==> src/rtl/gate_selftest_pkg.sv <==
// Shared definitions for the 2-input cell self-test sequencer.
//   state_t          : sequencer states (2-bit encoding)
//   VEC_IDX_W/ERR_W  : vector-index and error-count widths
//   NUM_VEC          : number of input vectors for a 2-input cell
//   TT_*             : expected-output tables, bit i = Output for vector {B,A}=i
package gate_selftest_pkg;

  typedef enum logic [1:0] {
    IDLE   = 2'd0,
    SETTLE = 2'd1,
    SAMPLE = 2'd2,
    DONE   = 2'd3
  } state_t;

  localparam int VEC_IDX_W = 2;
  localparam int ERR_W     = 3;
  localparam int NUM_VEC   = 4;

  localparam logic [NUM_VEC-1:0] TT_AND  = 4'b1000;
  localparam logic [NUM_VEC-1:0] TT_OR   = 4'b1110;
  localparam logic [NUM_VEC-1:0] TT_NAND = 4'b0111;
  localparam logic [NUM_VEC-1:0] TT_NOR  = 4'b0001;
  localparam logic [NUM_VEC-1:0] TT_XOR  = 4'b0110;

endpackage

==> src/rtl/gate2_selftest.sv <==
// Stimulus-and-check sequencer for one 2-input library cell (BIST).
// Walks {B,A} through 0..3 (A toggles fastest), waits SETTLE_CYCLES after
// each drive, samples the cell Output and compares against TRUTH.
//
// state  | meaning
// IDLE   | waiting for Start, A/B parked at 0, results held
// SETTLE | vector driven, counting settle cycles in wcnt
// SAMPLE | compare Output with TRUTH[idx], advance or finish
// DONE   | one-cycle Done pulse, Pass/ErrCount/FailMask final
//
// Ports:
//   CLK, RST       : clock, synchronous active-high reset
//   Start          : one-cycle request, ignored unless idle
//   Output         : output of the gate under test
//   A, B           : gate input drives
//   Busy, Done     : test in progress / end-of-test pulse
//   Pass, ErrCount, FailMask : results, held until next accepted Start
module gate2_selftest
  import gate_selftest_pkg::*;
#(
  parameter logic [NUM_VEC-1:0] TRUTH         = TT_AND,
  parameter int                 SETTLE_CYCLES = 2
) (
  input  logic             CLK,
  input  logic             RST,
  input  logic             Start,
  input  logic             Output,
  output logic             A,
  output logic             B,
  output logic             Busy,
  output logic             Done,
  output logic             Pass,
  output logic [ERR_W-1:0] ErrCount,
  output logic [NUM_VEC-1:0] FailMask
);

  localparam logic [3:0] WCNT_LAST = 4'(SETTLE_CYCLES - 1);

  state_t               state, state_nxt;
  logic [VEC_IDX_W-1:0] idx, idx_nxt;
  logic [3:0]           wcnt, wcnt_nxt;
  logic                 a_nxt, b_nxt, busy_nxt, done_nxt, pass_nxt;
  logic [ERR_W-1:0]     err_nxt;
  logic [NUM_VEC-1:0]   mask_nxt;

  always_ff @(posedge CLK) begin
    if (RST) begin
      state    <= IDLE;
      idx      <= '0;
      wcnt     <= '0;
      A        <= 1'b0;
      B        <= 1'b0;
      Busy     <= 1'b0;
      Done     <= 1'b0;
      Pass     <= 1'b0;
      ErrCount <= '0;
      FailMask <= '0;
    end else begin
      state    <= state_nxt;
      idx      <= idx_nxt;
      wcnt     <= wcnt_nxt;
      A        <= a_nxt;
      B        <= b_nxt;
      Busy     <= busy_nxt;
      Done     <= done_nxt;
      Pass     <= pass_nxt;
      ErrCount <= err_nxt;
      FailMask <= mask_nxt;
    end
  end

  always_comb begin
    state_nxt = state;
    idx_nxt   = idx;
    wcnt_nxt  = wcnt;
    a_nxt     = A;
    b_nxt     = B;
    busy_nxt  = Busy;
    done_nxt  = 1'b0;
    pass_nxt  = Pass;
    err_nxt   = ErrCount;
    mask_nxt  = FailMask;
    case (state)
      IDLE: begin
        if (Start) begin
          idx_nxt   = '0;
          a_nxt     = 1'b0;
          b_nxt     = 1'b0;
          err_nxt   = '0;
          mask_nxt  = '0;
          pass_nxt  = 1'b0;
          busy_nxt  = 1'b1;
          wcnt_nxt  = '0;
          state_nxt = SETTLE;
        end
      end
      SETTLE: begin
        wcnt_nxt = wcnt + 4'd1;
        if (wcnt == WCNT_LAST) state_nxt = SAMPLE;
      end
      SAMPLE: begin
        if (Output != TRUTH[idx]) begin
          err_nxt       = ErrCount + 3'd1;
          mask_nxt[idx] = 1'b1;
        end
        if (idx == 2'd3) begin
          // Pass must already include the last vector's result when Done rises.
          done_nxt  = 1'b1;
          pass_nxt  = (err_nxt == '0);
          state_nxt = DONE;
        end else begin
          idx_nxt   = idx + 2'd1;
          a_nxt     = idx_nxt[0];
          b_nxt     = idx_nxt[1];
          wcnt_nxt  = '0;
          state_nxt = SETTLE;
        end
      end
      DONE: begin
        busy_nxt  = 1'b0;
        a_nxt     = 1'b0;
        b_nxt     = 1'b0;
        state_nxt = IDLE;
      end
      default: state_nxt = IDLE;
    endcase
  end

endmodule

==> config.mk <==
export PLATFORM = asap7
export DESIGN_NAME = gate2_selftest
export DESIGN_NICKNAME = d
export VERILOG_FILES = /design/src/rtl/gate_selftest_pkg.sv /design/src/rtl/gate2_selftest.sv
export SDC_FILE = /design/constraint.sdc
export NUM_CORES = 1
export LEC_CHECK = 0
export BUFFER_PORTS_ARGS = -buffer_cell BUFx3_ASAP7_75t_R
export CORE_AREA = 1 1 9.2 6.2
export CORNER = TC
export DETAILED_ROUTE_END_ITERATION = 10
export DIE_AREA = 0 0 10.2 7.2
export SETUP_SLACK_MARGIN = 10.0
export SLEW_MARGIN = 30
export SYNTH_ARGS = -nofsm -noshare
export SYNTH_HDL_FRONTEND = slang
export SYNTH_SLANG_ARGS = --single-unit
==> constraint.sdc <==
# times in ps, capacitances in fF
create_clock -name CLK -period 210 [get_ports CLK]
set_input_delay 42 -clock CLK [delete_from_list [all_inputs] [get_ports CLK]]
set_output_delay 42 -clock CLK [all_outputs]
set_load 5 [all_outputs]
==> key figures, run 1 <==
Yosys
  • Flops & latches, synth: 20
  • Mapped Cells: 122
  • Synth top area cells: DFFHQNx1 38%, OA21x2 5.9%, AOI21x1 5.3%
  • Register area share after synthesis: 37.7%
  • Synth top area share: 37.7%
  • Synth cell types: 30
  • Mapped Nets: 126
  • Mapped Area: 15.5 sq um
  • Synth area leader: DFFHQNx1
  • Number of synthesis warnings: 1
  • Average size of a mapped cell: 0.127 sq um

Routing
  • M2 wire length: 127 microns
  • Top routing layer used: M5
  • M3 wire len: 131 microns
  • First-pass DRT Iterations: 3
  • DRT Wirelength: 293 microns
  • Via/cell ratio: 5.93
  • Starting DRC count in detailed routing: 34
  • Wire length per cell: 1.46 microns
  • Routed M4 length: 30 microns
  • Routed Antenna Nets: 0
  • Vias: 1191
  • Drc violations: 0

Worst setup path
  • Worst EP arrival: 250 ps
  • Number of cells on the critical path: 5
  • Critical R2R Capture: wcnt[3]$_SDFFE_PP0P_
  • Slowest-stage cell, CP: DFFHQNx1
  • Critical Path Sink: wcnt[3]$_SDFFE_PP0P_
  • CP peak stage delay: 75 ps
  • Reg2Reg Depth: 5
  • Critical Path Source Type: register
  • Worst Setup End Kind: register
  • Delay-heaviest family, CP: flip-flops
  • CP Cell Sequence: BUFx3, OAI21x1, AO221x1, XOR2x2, AND2x2
  • Worst path bufs/invs: 1
  • Req. time, crit path: 247 ps
  • Worst r2r src: state[0]$_SDFFE_PP0P_
  • Worst R2R Setup Slack: -2 ps
  • Crit. Startpoint: state[0]$_SDFFE_PP0P_
  • Kind of critical path: register to register
  • Worst-path fanout max: 5

Timing
  • TNS Setup: -2.19 ps
  • Hold_ws: 4.85 ps
  • Max_slew headroom: 83.0%
  • Peak Freq: 4.71 GHz
  • Skew final: 5.45 ps
  • Minimum clock period: 212 ps
  • Setup violators final: 1
  • Pins over their slew limit: 0
  • Worst-Margin Slew: 54.4 ps
  • Final period util: 101%
  • Setup WS post-layout: -2.19 ps
  • Hold Fails Final Rpt: 0
  • RSZ-0062 raised after global routing: true

Clock tree
  • H-tree depth: 1
  • Clock-pin slew on the worst setup and hold paths: 39 ps
  • CTS Root Cell: BUFx2
  • CTS Buf Count: 3
  • Clock Path Buffers: 2
  • Clock latency on the worst-skew pair: 49 ps
  • CTS tree: done
  • Clock Sinks: 20

Cells and area
  • Layout area overhead: 31.9%
  • Share of layout cells above drive strength 1: 53.3%
  • Finished Core Util: 51.5%
  • Most frequent cells in the layout: 44 x BUFx3, 20 x DFFHQNx1, 15 x INVx1
  • ANT cells: 0
  • Most common cell after layout, fill and taps aside: BUFx3
  • Final instance area: 20.4 sq um
  • Nets: 170
  • Finished Layout Cells: 201

Placed design
  • Buffers on Ports: 15
  • Placer congestion estimate: 0.495
  • Placed Area: 18.6 sq um
  • Post-Place Cells: 183
  • HPWL Detailed: 217 microns
  • Setup Slack @ Placement: -0.455 ps

Global route
  • Overflow after GRT: 0
  • Vias in the first global route: 1121
  • Pin count of the biggest net entering global routing: 13
  • Global-route wire length before repair: 494 microns
  • Tot GR Track Use: 5.36%

Outcome
  • Failing checks: setup timing
  • Status: finished, violations left

Die
  • Total die area: 73.4 sq um
  • Die Span Y: 7.20 microns
  • Starting density of the core: 39.0%
  • Row cnt: 18
  • Core Area: 39.6 sq um
  • DIE WIDTH: 10.2 microns
  • Io pins: 16

Power
  • PnR Total Power: 238 uW
  • Power Density: 11700 nW/um^2
  • VDD IR max: 2.95 mV
  • P_leak: 21.7 nW

Hold path
  • Hold Path Class: primary input to register

Job
  • Max-Cap Viols: 0
cell type report:
type	instances	area [sq um]
inverter	20	0.962
timing repair buffer	45	3.99
clock inverter	1	0.0729
fill	215	19.2
multi-input combinational	76	8.27
clock buffer	3	0.219
tap	36	1.05
sequential	20	5.83
how the worst min path moves through the flow:
stage | to | start | depth (start not counted)
global placement | FailMask[2]$_SDFFE_PP0P_ | FailMask[2]$_SDFFE_PP0P_ | 1
detailed placement | FailMask[3]$_SDFFE_PP0P_ | FailMask[3]$_SDFFE_PP0P_ | 1
global route | state[0]$_SDFFE_PP0P_ | RST | 2
CTS | state[0]$_SDFFE_PP0P_ | RST | 2
floorplan | FailMask[0]$_SDFFE_PP0P_ | FailMask[0]$_SDFFE_PP0P_ | 1
finish | state[0]$_SDFFE_PP0P_ | RST | 2
power breakdown:
group | switching (mW) | total [mW] | leakage [nW] | internal, mW
clock | 0.0375 | 0.0544 | 0.281 | 0.0168
combinational | 0.0306 | 0.0622 | 17.0 | 0.0316
sequential | 0.00354 | 0.121 | 4.41 | 0.118
total | 0.0717 | 0.238 | 21.7 | 0.166
cell usage after synthesis (all sizes together):
library cell  number
AND3               6
AOI22              1
XNOR2              3
AO33               2
OA21               9
INV               20
OR2                3
XOR2               1
NAND2              3
AO21               5
AOI21              7
OAI21              2
OA31               1
DFFHQN            20
OR4                4
AND2               9
BUF                6
AO221              1
AOI211             1
OAI22              2
OA33               2
AND4               2
OR3                6
NOR2               6
cells by family after synthesis:
family                    synth area share (%)
DFF                                       37.7
xor gates and xnor gates                  4.15
buffers and inverters                     9.71
and+or+nand+nor                           22.8
AOI/OAI and AO/OA                         25.6
repair_timing:
action,CTS,global route
setup buffers,10,4
resized for setup,5,3
hold buffers,0,0
setup endpoints to repair,13,17
pin swaps,18,4
registers in the layout, indices dropped and copies added (netlist names):
register  count
FailMask      4
wcnt          4
ErrCount      3
idx           2
state         2
A             1
B             1
Busy          1
Done          1
Pass          1
layer usage:
metal  vias to the layer above  global-route usage [%]
M5                           0                   0.905
M3                          44                    10.3
M7                           -                       0
M2                         637                    12.2
M1                         501                       -
M4                           9                    2.78
M6                           0                       0
Note: power is estimated with default switching activity, not from simulation.
==> run 2: changes to the inputs <==
--- a/config.mk
+++ b/config.mk
@@ -5,11 +5,14 @@
 export SDC_FILE = /design/constraint.sdc
 export NUM_CORES = 1
 export LEC_CHECK = 0
+export ABC_AREA = 1
 export BUFFER_PORTS_ARGS = -buffer_cell BUFx3_ASAP7_75t_R
-export CORE_AREA = 1 1 9.2 6.2
+export CORE_AREA = 1 1 9.3 6.2
 export CORNER = TC
 export DETAILED_ROUTE_END_ITERATION = 10
-export DIE_AREA = 0 0 10.2 7.2
+export DIE_AREA = 0 0 10.3 7.2
+export GPL_ROUTABILITY_DRIVEN = 0
+export PLACE_DENSITY = 0.69
 export SETUP_SLACK_MARGIN = 10.0
 export SLEW_MARGIN = 30
 export SYNTH_ARGS = -nofsm -noshare
==> run 2 against run 1 <==
  * The flow still finishes with violations (setup timing)
  * Die area increased by 0.98%
  * Global-route usage decreased by 0.43 points
  * Flip-flop and latch count unchanged
  * Sequential power increased by 3%
  * Register-to-register slack got worse by 20 ps
  * Highest routed layer unchanged
  * Total power increased by 6.9%
==> key figures, run 2 <==
Clock tree
  • CTS Root Cell: BUFx2
  • CTS Buf Count: 3
  • Clock Sinks: 20
  • CTS Hold Bufs: 0
  • Clock-pin slew on the worst setup and hold paths: 38 ps
  • CTS tree: done
  • Clock latency on the worst-skew pair: 49 ps
  • Clock Path Buffers: 2
  • H-tree depth: 1

Timing
  • Setup WS post-layout: -22.1 ps
  • Pins over their slew limit: 0
  • Skew final: 4.38 ps
  • Worst-Margin Slew: 64.8 ps
  • Peak Freq: 4.31 GHz
  • Final period util: 111%
  • Max_slew headroom: 79.8%
  • Setup violators final: 15
  • Hold Fails Final Rpt: 0
  • RSZ-0062 raised after global routing: true
  • Minimum clock period: 232 ps

Yosys
  • Flops & latches, synth: 20
  • Mapped Cells: 133
  • Commonest cells in the netlist: 26 x INVx1, 22 x NAND2x1, 20 x DFFHQNx1
  • Number of synthesis warnings: 1
  • Mapped Nets: 137
  • Synth area leader: DFFHQNx1
  • Synth top area share: 36.8%
  • Synth top area cells: DFFHQNx1 37%, NAND2x1 12%, AOI21x1 11%
  • Average size of a mapped cell: 0.119 sq um
  • Async set or reset register ratio after synthesis: 0%
  • Register area share after synthesis: 36.8%
  • Synth cell types: 20
  • Mapped Area: 15.9 sq um
  • Main synth FF type: DFFHQNx1
  • Top-count cell post-synth: INVx1

Placed design
  • Buffers on Ports: 15
  • Placed Area: 20.3 sq um
  • HPWL Detailed: 226 microns
  • Post-Place Cells: 204
  • Setup Slack @ Placement: -20.7 ps

Routing
  • Routed M4 length: 23 microns
  • Via/cell ratio: 5.23
  • DRT Wirelength: 272 microns
  • First-pass DRT Iterations: 2
  • M2 wire length: 127 microns
  • Routed Antenna Nets: 0
  • Starting DRC count in detailed routing: 1
  • M3 wire len: 116 microns
  • Vias: 1129
  • Drc violations: 0
  • Wire length per cell: 1.26 microns

Cells and area
  • Most frequent cells in the layout: 40 x BUFx3, 20 x INVx1, 20 x NAND2x1
  • Most common cell after layout, fill and taps aside: BUFx3
  • Share of layout cells above drive strength 1: 42.8%
  • Finished Layout Cells: 216
  • # fillers: 207
  • FF/Latch Area: 5.85 sq um
  • ANT cells: 0
  • Multi-input gate area: 8.86 sq um
  • Nets: 185
  • Final instance area: 21.6 sq um
  • Layout area overhead: 35.9%
  • Largest registers: FailMask: 4 flops, wcnt: 4 flops, ErrCount: 3 flops

Die
  • Die Span Y: 7.20 microns
  • Starting density of the core: 39.5%
  • Row cnt: 18
  • Io pins: 16
  • DIE WIDTH: 10.3 microns
  • Core Area: 40.2 sq um
  • Total die area: 74.2 sq um

Power
  • Comb power frac: 29.3%
  • Internal Pwr Total: 172 uW
  • P_leak: 22.7 nW
  • Sequential share of power: 49.3%
  • VDD IR max: 2.79 mV
  • Power Density: 11800 nW/um^2
  • Clock Power Share: 21.4%
  • Switching share of power: 32.5%
  • PnR Total Power: 254 uW
  • Net Sw Power: 82.8 uW

Worst setup path
  • Kind of critical path: register to register
  • Req. time, crit path: 245 ps
  • Worst-path fanout max: 4
  • Critical Path Source Type: register
  • Worst EP arrival: 267 ps
  • Worst Setup End Kind: register

Global route
  • Overflow after GRT: 0
  • Pin count of the biggest net entering global routing: 13
  • Vias in the first global route: 1132
  • Global-route wire length before repair: 463 microns
  • Tot GR Track Use: 4.93%

Hold path
  • Hold Path Class: primary input to register

Job
  • Max-Cap Viols: 0

Outcome
  • Failing checks: setup timing
  • Status: finished, violations left
## run 2: worst max-delay path: stages, from the launching register on
cell and delay (ps):
DFFHQNx2 81, NOR2x2 22, NAND2x2 12, AOI21x1 27, BUFx3 27, OAI21x1 10
NOR2x1 14, NAND2x1 11, AOI21x1 12
## run 2: power groups by stage
stage          clock network (mW)  registers [mW]  logic, mW
6_report                   0.0545           0.125     0.0745
5_1_grt                    0.0597           0.126     0.0781
4_1_cts                    0.0557           0.125     0.0749
3_5_place_dp                    0           0.130     0.0709
3_3_place_gp                    0           0.130     0.0704
2_1_floorplan                   0           0.130     0.0477
## run 2: through the flow
stage | utilization, % | TNS [ps] | hold WS (ps)
2_1_floorplan | - | -142 | 52.0
4_1_cts | 52.9 | -155 | 22.4
3_5_place_dp | 50.6 | -129 | 53.5
3_3_place_gp | 50.6 | -99.4 | 53.1
5_1_grt | 53.7 | -306 | 20.7
6_report | 53.7 | -181 | 22.1
## run 2: timing repair
item | in CTS | in global routing
setup endpoints to repair | 20 | 20
resized for setup | 7 | 2
setup buffers | 5 | 3
pin swaps | 9 | 5
## run 2: metal layers
layer	share of wire [%]	track usage, %	vias to the layer above
M3	43	9.02	44
M7	0	0	-
M5	1.8	1.20	0
M2	47	11.2	567
M6	0	0	0
M4	8.5	2.67	11
M1	-	-	507
## run 2: final cells by class
cell class                      count  share of cell area [%]
Clock buffer                        3                    1.01
Timing Repair Buffer               45                    19.6
Inverter                           27                    5.95
Tap cell                           36                    4.87
Clock inverter                      1                   0.338
Multi-Input combinational cell     84                    41.1
Sequential cell                    20                    27.1
## run 2: final timing paths
| check | from | endpoint | slack [ps] | depth (start not counted) |
|---|---|---|---|---|
| max reg2reg | idx[0]$_SDFFE_PP0P_ | Pass$_SDFFE_PP0P_ | -22 | 8 |
| min | RST | wcnt[2]$_SDFFE_PP0P_ | 22 | 3 |
| max | idx[0]$_SDFFE_PP0P_ | Pass$_SDFFE_PP0P_ | -22 | 8 |
| min reg2reg | FailMask[0]$_SDFFE_PP0P_ | FailMask[0]$_SDFFE_PP0P_ | 53 | 1 |
## run 2: kinds of logic (layout without fill, tap and decap cells)
logic type / count (synthesis) / in the layout / share of synthesized area [%]
buf+inv: 29 / 76 / 8.92
compound gates: 33 / 33 / 22.3
flops: 20 / 20 / 36.8
simple gates: 49 / 49 / 29.9
xor+xnor: 2 / 2 / 2.11
==> run 3: changes to the inputs <==
--- a/config.mk
+++ b/config.mk
@@ -12,7 +12,7 @@
 export DETAILED_ROUTE_END_ITERATION = 10
 export DIE_AREA = 0 0 10.3 7.2
 export GPL_ROUTABILITY_DRIVEN = 0
-export PLACE_DENSITY = 0.69
+export PLACE_DENSITY = 0.67
 export SETUP_SLACK_MARGIN = 10.0
 export SLEW_MARGIN = 30
 export SYNTH_ARGS = -nofsm -noshare
==> constraint.sdc (replaced) <==
# times in ps, capacitances in fF
create_clock -name CLK -period 280 [get_ports CLK]
set_input_delay 56 -clock CLK [delete_from_list [all_inputs] [get_ports CLK]]
set_output_delay 56 -clock CLK [all_outputs]
set_load 5 [all_outputs]
==> run 3 against run 2 <==
  * The run now ends clean
  * Largest cell class unchanged
  * Setup slack better by 50 ps
  * Via count is 7.7% lower
  * Final area is 14% lower
  * Clock power is 26% lower
  * Highest routed layer unchanged
  * Sequential share of layout area is 4.5 points higher
  * Wire length is 9.6% lower
  * Non-clock buffer count is 28 lower
  * First-iteration DRC count grew to 14 times the previous value
  * Critical path type unchanged
==> key figures, run 3 (synthesis results as in run 2) <==
Outcome
  • Status: completed

Power
  • PnR Total Power: 175 uW
  • VDD IR max: 2.23 mV
  • P_leak: 16.7 nW
  • Power Density: 9470 nW/um^2

Routing
  • Via/cell ratio: 5.54
  • First-pass DRT Iterations: 2
  • M2 wire length: 112 microns
  • Routed Antenna Nets: 0
  • Vias: 1042
  • Wire length per cell: 1.31 microns
  • DRT Wirelength: 246 microns
  • Starting DRC count in detailed routing: 14
  • Routed M4 length: 22 microns
  • Drc violations: 0
  • M3 wire len: 104 microns

Placed design
  • Post-Place Cells: 184
  • HPWL Detailed: 205 microns
  • Setup Slack @ Placement: 32.7 ps
  • Buffers on Ports: 15

Timing
  • TNS Setup: 0 ps
  • Setup violators final: 0
  • Skew final: 5.26 ps
  • Hold Fails Final Rpt: 0
  • Setup WS post-layout: 28.1 ps
  • Pins over their slew limit: 0
  • Max_slew headroom: 80.1%
  • Peak Freq: 3.97 GHz
  • Final period util: 90.0%
  • RSZ-0062 raised after global routing: false
  • Minimum clock period: 252 ps
  • Worst-Margin Slew: 63.5 ps

Clock tree
  • CTS Hold Bufs: 0
  • Clock Path Buffers: 2
  • CTS Buf Count: 3
  • Clock-pin slew on the worst setup and hold paths: 38 ps
  • H-tree depth: 1
  • Clock Sinks: 20
  • Post_cts resized: 0
  • Clock latency on the worst-skew pair: 49 ps
  • CTS Root Cell: BUFx2
  • Post-CTS Setup Bufs: 0
  • CTS tree: done

Global route
  • Tot GR Track Use: 4.44%
  • Global-route wire length before repair: 430 microns
  • Pin count of the biggest net entering global routing: 13
  • Overflow after GRT: 0
  • Vias in the first global route: 1021

Worst setup path
  • Worst r2r src: idx[1]$_SDFFE_PP0P_
  • Worst EP arrival: 286 ps
  • Reg2Reg Depth: 8
  • Critical Path Source Type: register
  • Crit. Startpoint: idx[1]$_SDFFE_PP0P_
  • Worst-path fanout max: 6
  • Kind of critical path: register to register
  • Req. time, crit path: 314 ps
  • Worst R2R Setup Slack: 28 ps
  • Critical Path Sink: Pass$_SDFFE_PP0P_
  • Worst Setup End Kind: register
  • Critical R2R Capture: Pass$_SDFFE_PP0P_

Cells and area
  • FF/Latch Area: 5.83 sq um
  • Most frequent cells in the layout: 26 x INVx1, 22 x NAND2x1, 20 x DFFHQNx1
  • Finished Layout Cells: 188
  • Nets: 157
  • Most common cell after layout, fill and taps aside: INVx1
  • ANT cells: 0
  • # fillers: 222
  • Share of layout cells above drive strength 1: 25.0%
  • Layout area overhead: 16.5%
  • Largest registers: FailMask: 4 flops, wcnt: 4 flops, ErrCount: 3 flops
  • Multi-input gate area: 8.62 sq um

Die
  • Io pins: 16
  • DIE WIDTH: 10.3 microns
  • Row cnt: 18
  • Core Area: 40.2 sq um
  • Starting density of the core: 39.5%
  • Total die area: 74.2 sq um
  • Die Span Y: 7.20 microns

Job
  • Max-Cap Viols: 0

Hold path
  • Hold Path Class: primary input to register
run 3: cell count changes in the layout (fill, tap and decap cells not counted), moves of 2 or more:
cell,previous run,this run
BUFx3,40,17
INVx1,20,26
INVx2,7,1
BUFx6f,5,0
NAND2x1,20,22
NAND2x2,3,1
run 3: per-stage QoR:
stage,hold slack [ps],area [sq um],utilization [%]
CTS,22.3,18.5,46.0
detailed placement,54.9,18.2,45.3
floorplan,52.0,15.9,-
global placement,53.3,18.2,45.3
finish,23.5,18.5,46.0
global route,21.3,18.5,46.0
run 3: worst min-delay path by stage:
| stage | start | endpoint | slack (ps) | depth (start not counted) |
|---|---|---|---|---|
| after floorplan | FailMask[0]$_SDFFE_PP0P_ | FailMask[0]$_SDFFE_PP0P_ | 52 | 1 |
| after global placement | FailMask[3]$_SDFFE_PP0P_ | FailMask[3]$_SDFFE_PP0P_ | 53 | 1 |
| after detailed placement | FailMask[2]$_SDFFE_PP0P_ | FailMask[2]$_SDFFE_PP0P_ | 55 | 1 |
| after CTS | RST | wcnt[2]$_SDFFE_PP0P_ | 22 | 2 |
| after global routing | RST | wcnt[2]$_SDFFE_PP0P_ | 21 | 2 |
| final | RST | wcnt[2]$_SDFFE_PP0P_ | 24 | 2 |
run 3: critical path, cell delays in order, from the launching register on:
cell      delay [ps]
DFFHQNx1          83
NOR2x2            34
NAND2x2           19
AOI21x1           25
INVx1             18
OAI21x1           16
NAND2x1           16
NAND2x1           12
AOI21x1           12
run 3: power by group:
group | switching (mW) | internal, mW
Clock | 0.0278 | 0.0126
Combinational | 0.0258 | 0.0147
Sequential | 0.00418 | 0.0898
run 3: final cells by class:
type                       instances  area share [%]
timing repair buffer              17            8.05
multi-input combinational         84            46.6
inverter                          27            6.47
clock inverter                     1           0.395
clock buffer                       3            1.18
tap                               36            5.68
sequential                        20            31.6
run 3: routing by layer:
layer | vias to the layer above | GRT usage (%) | part of all wire, %
M5 | 0 | 1.20 | 2.8
M2 | 535 | 10.0 | 46
M6 | 0 | 0 | 0
M4 | 11 | 2.35 | 8.9
M3 | 45 | 8.17 | 42
M7 | - | 0 | 0
M1 | 451 | - | -
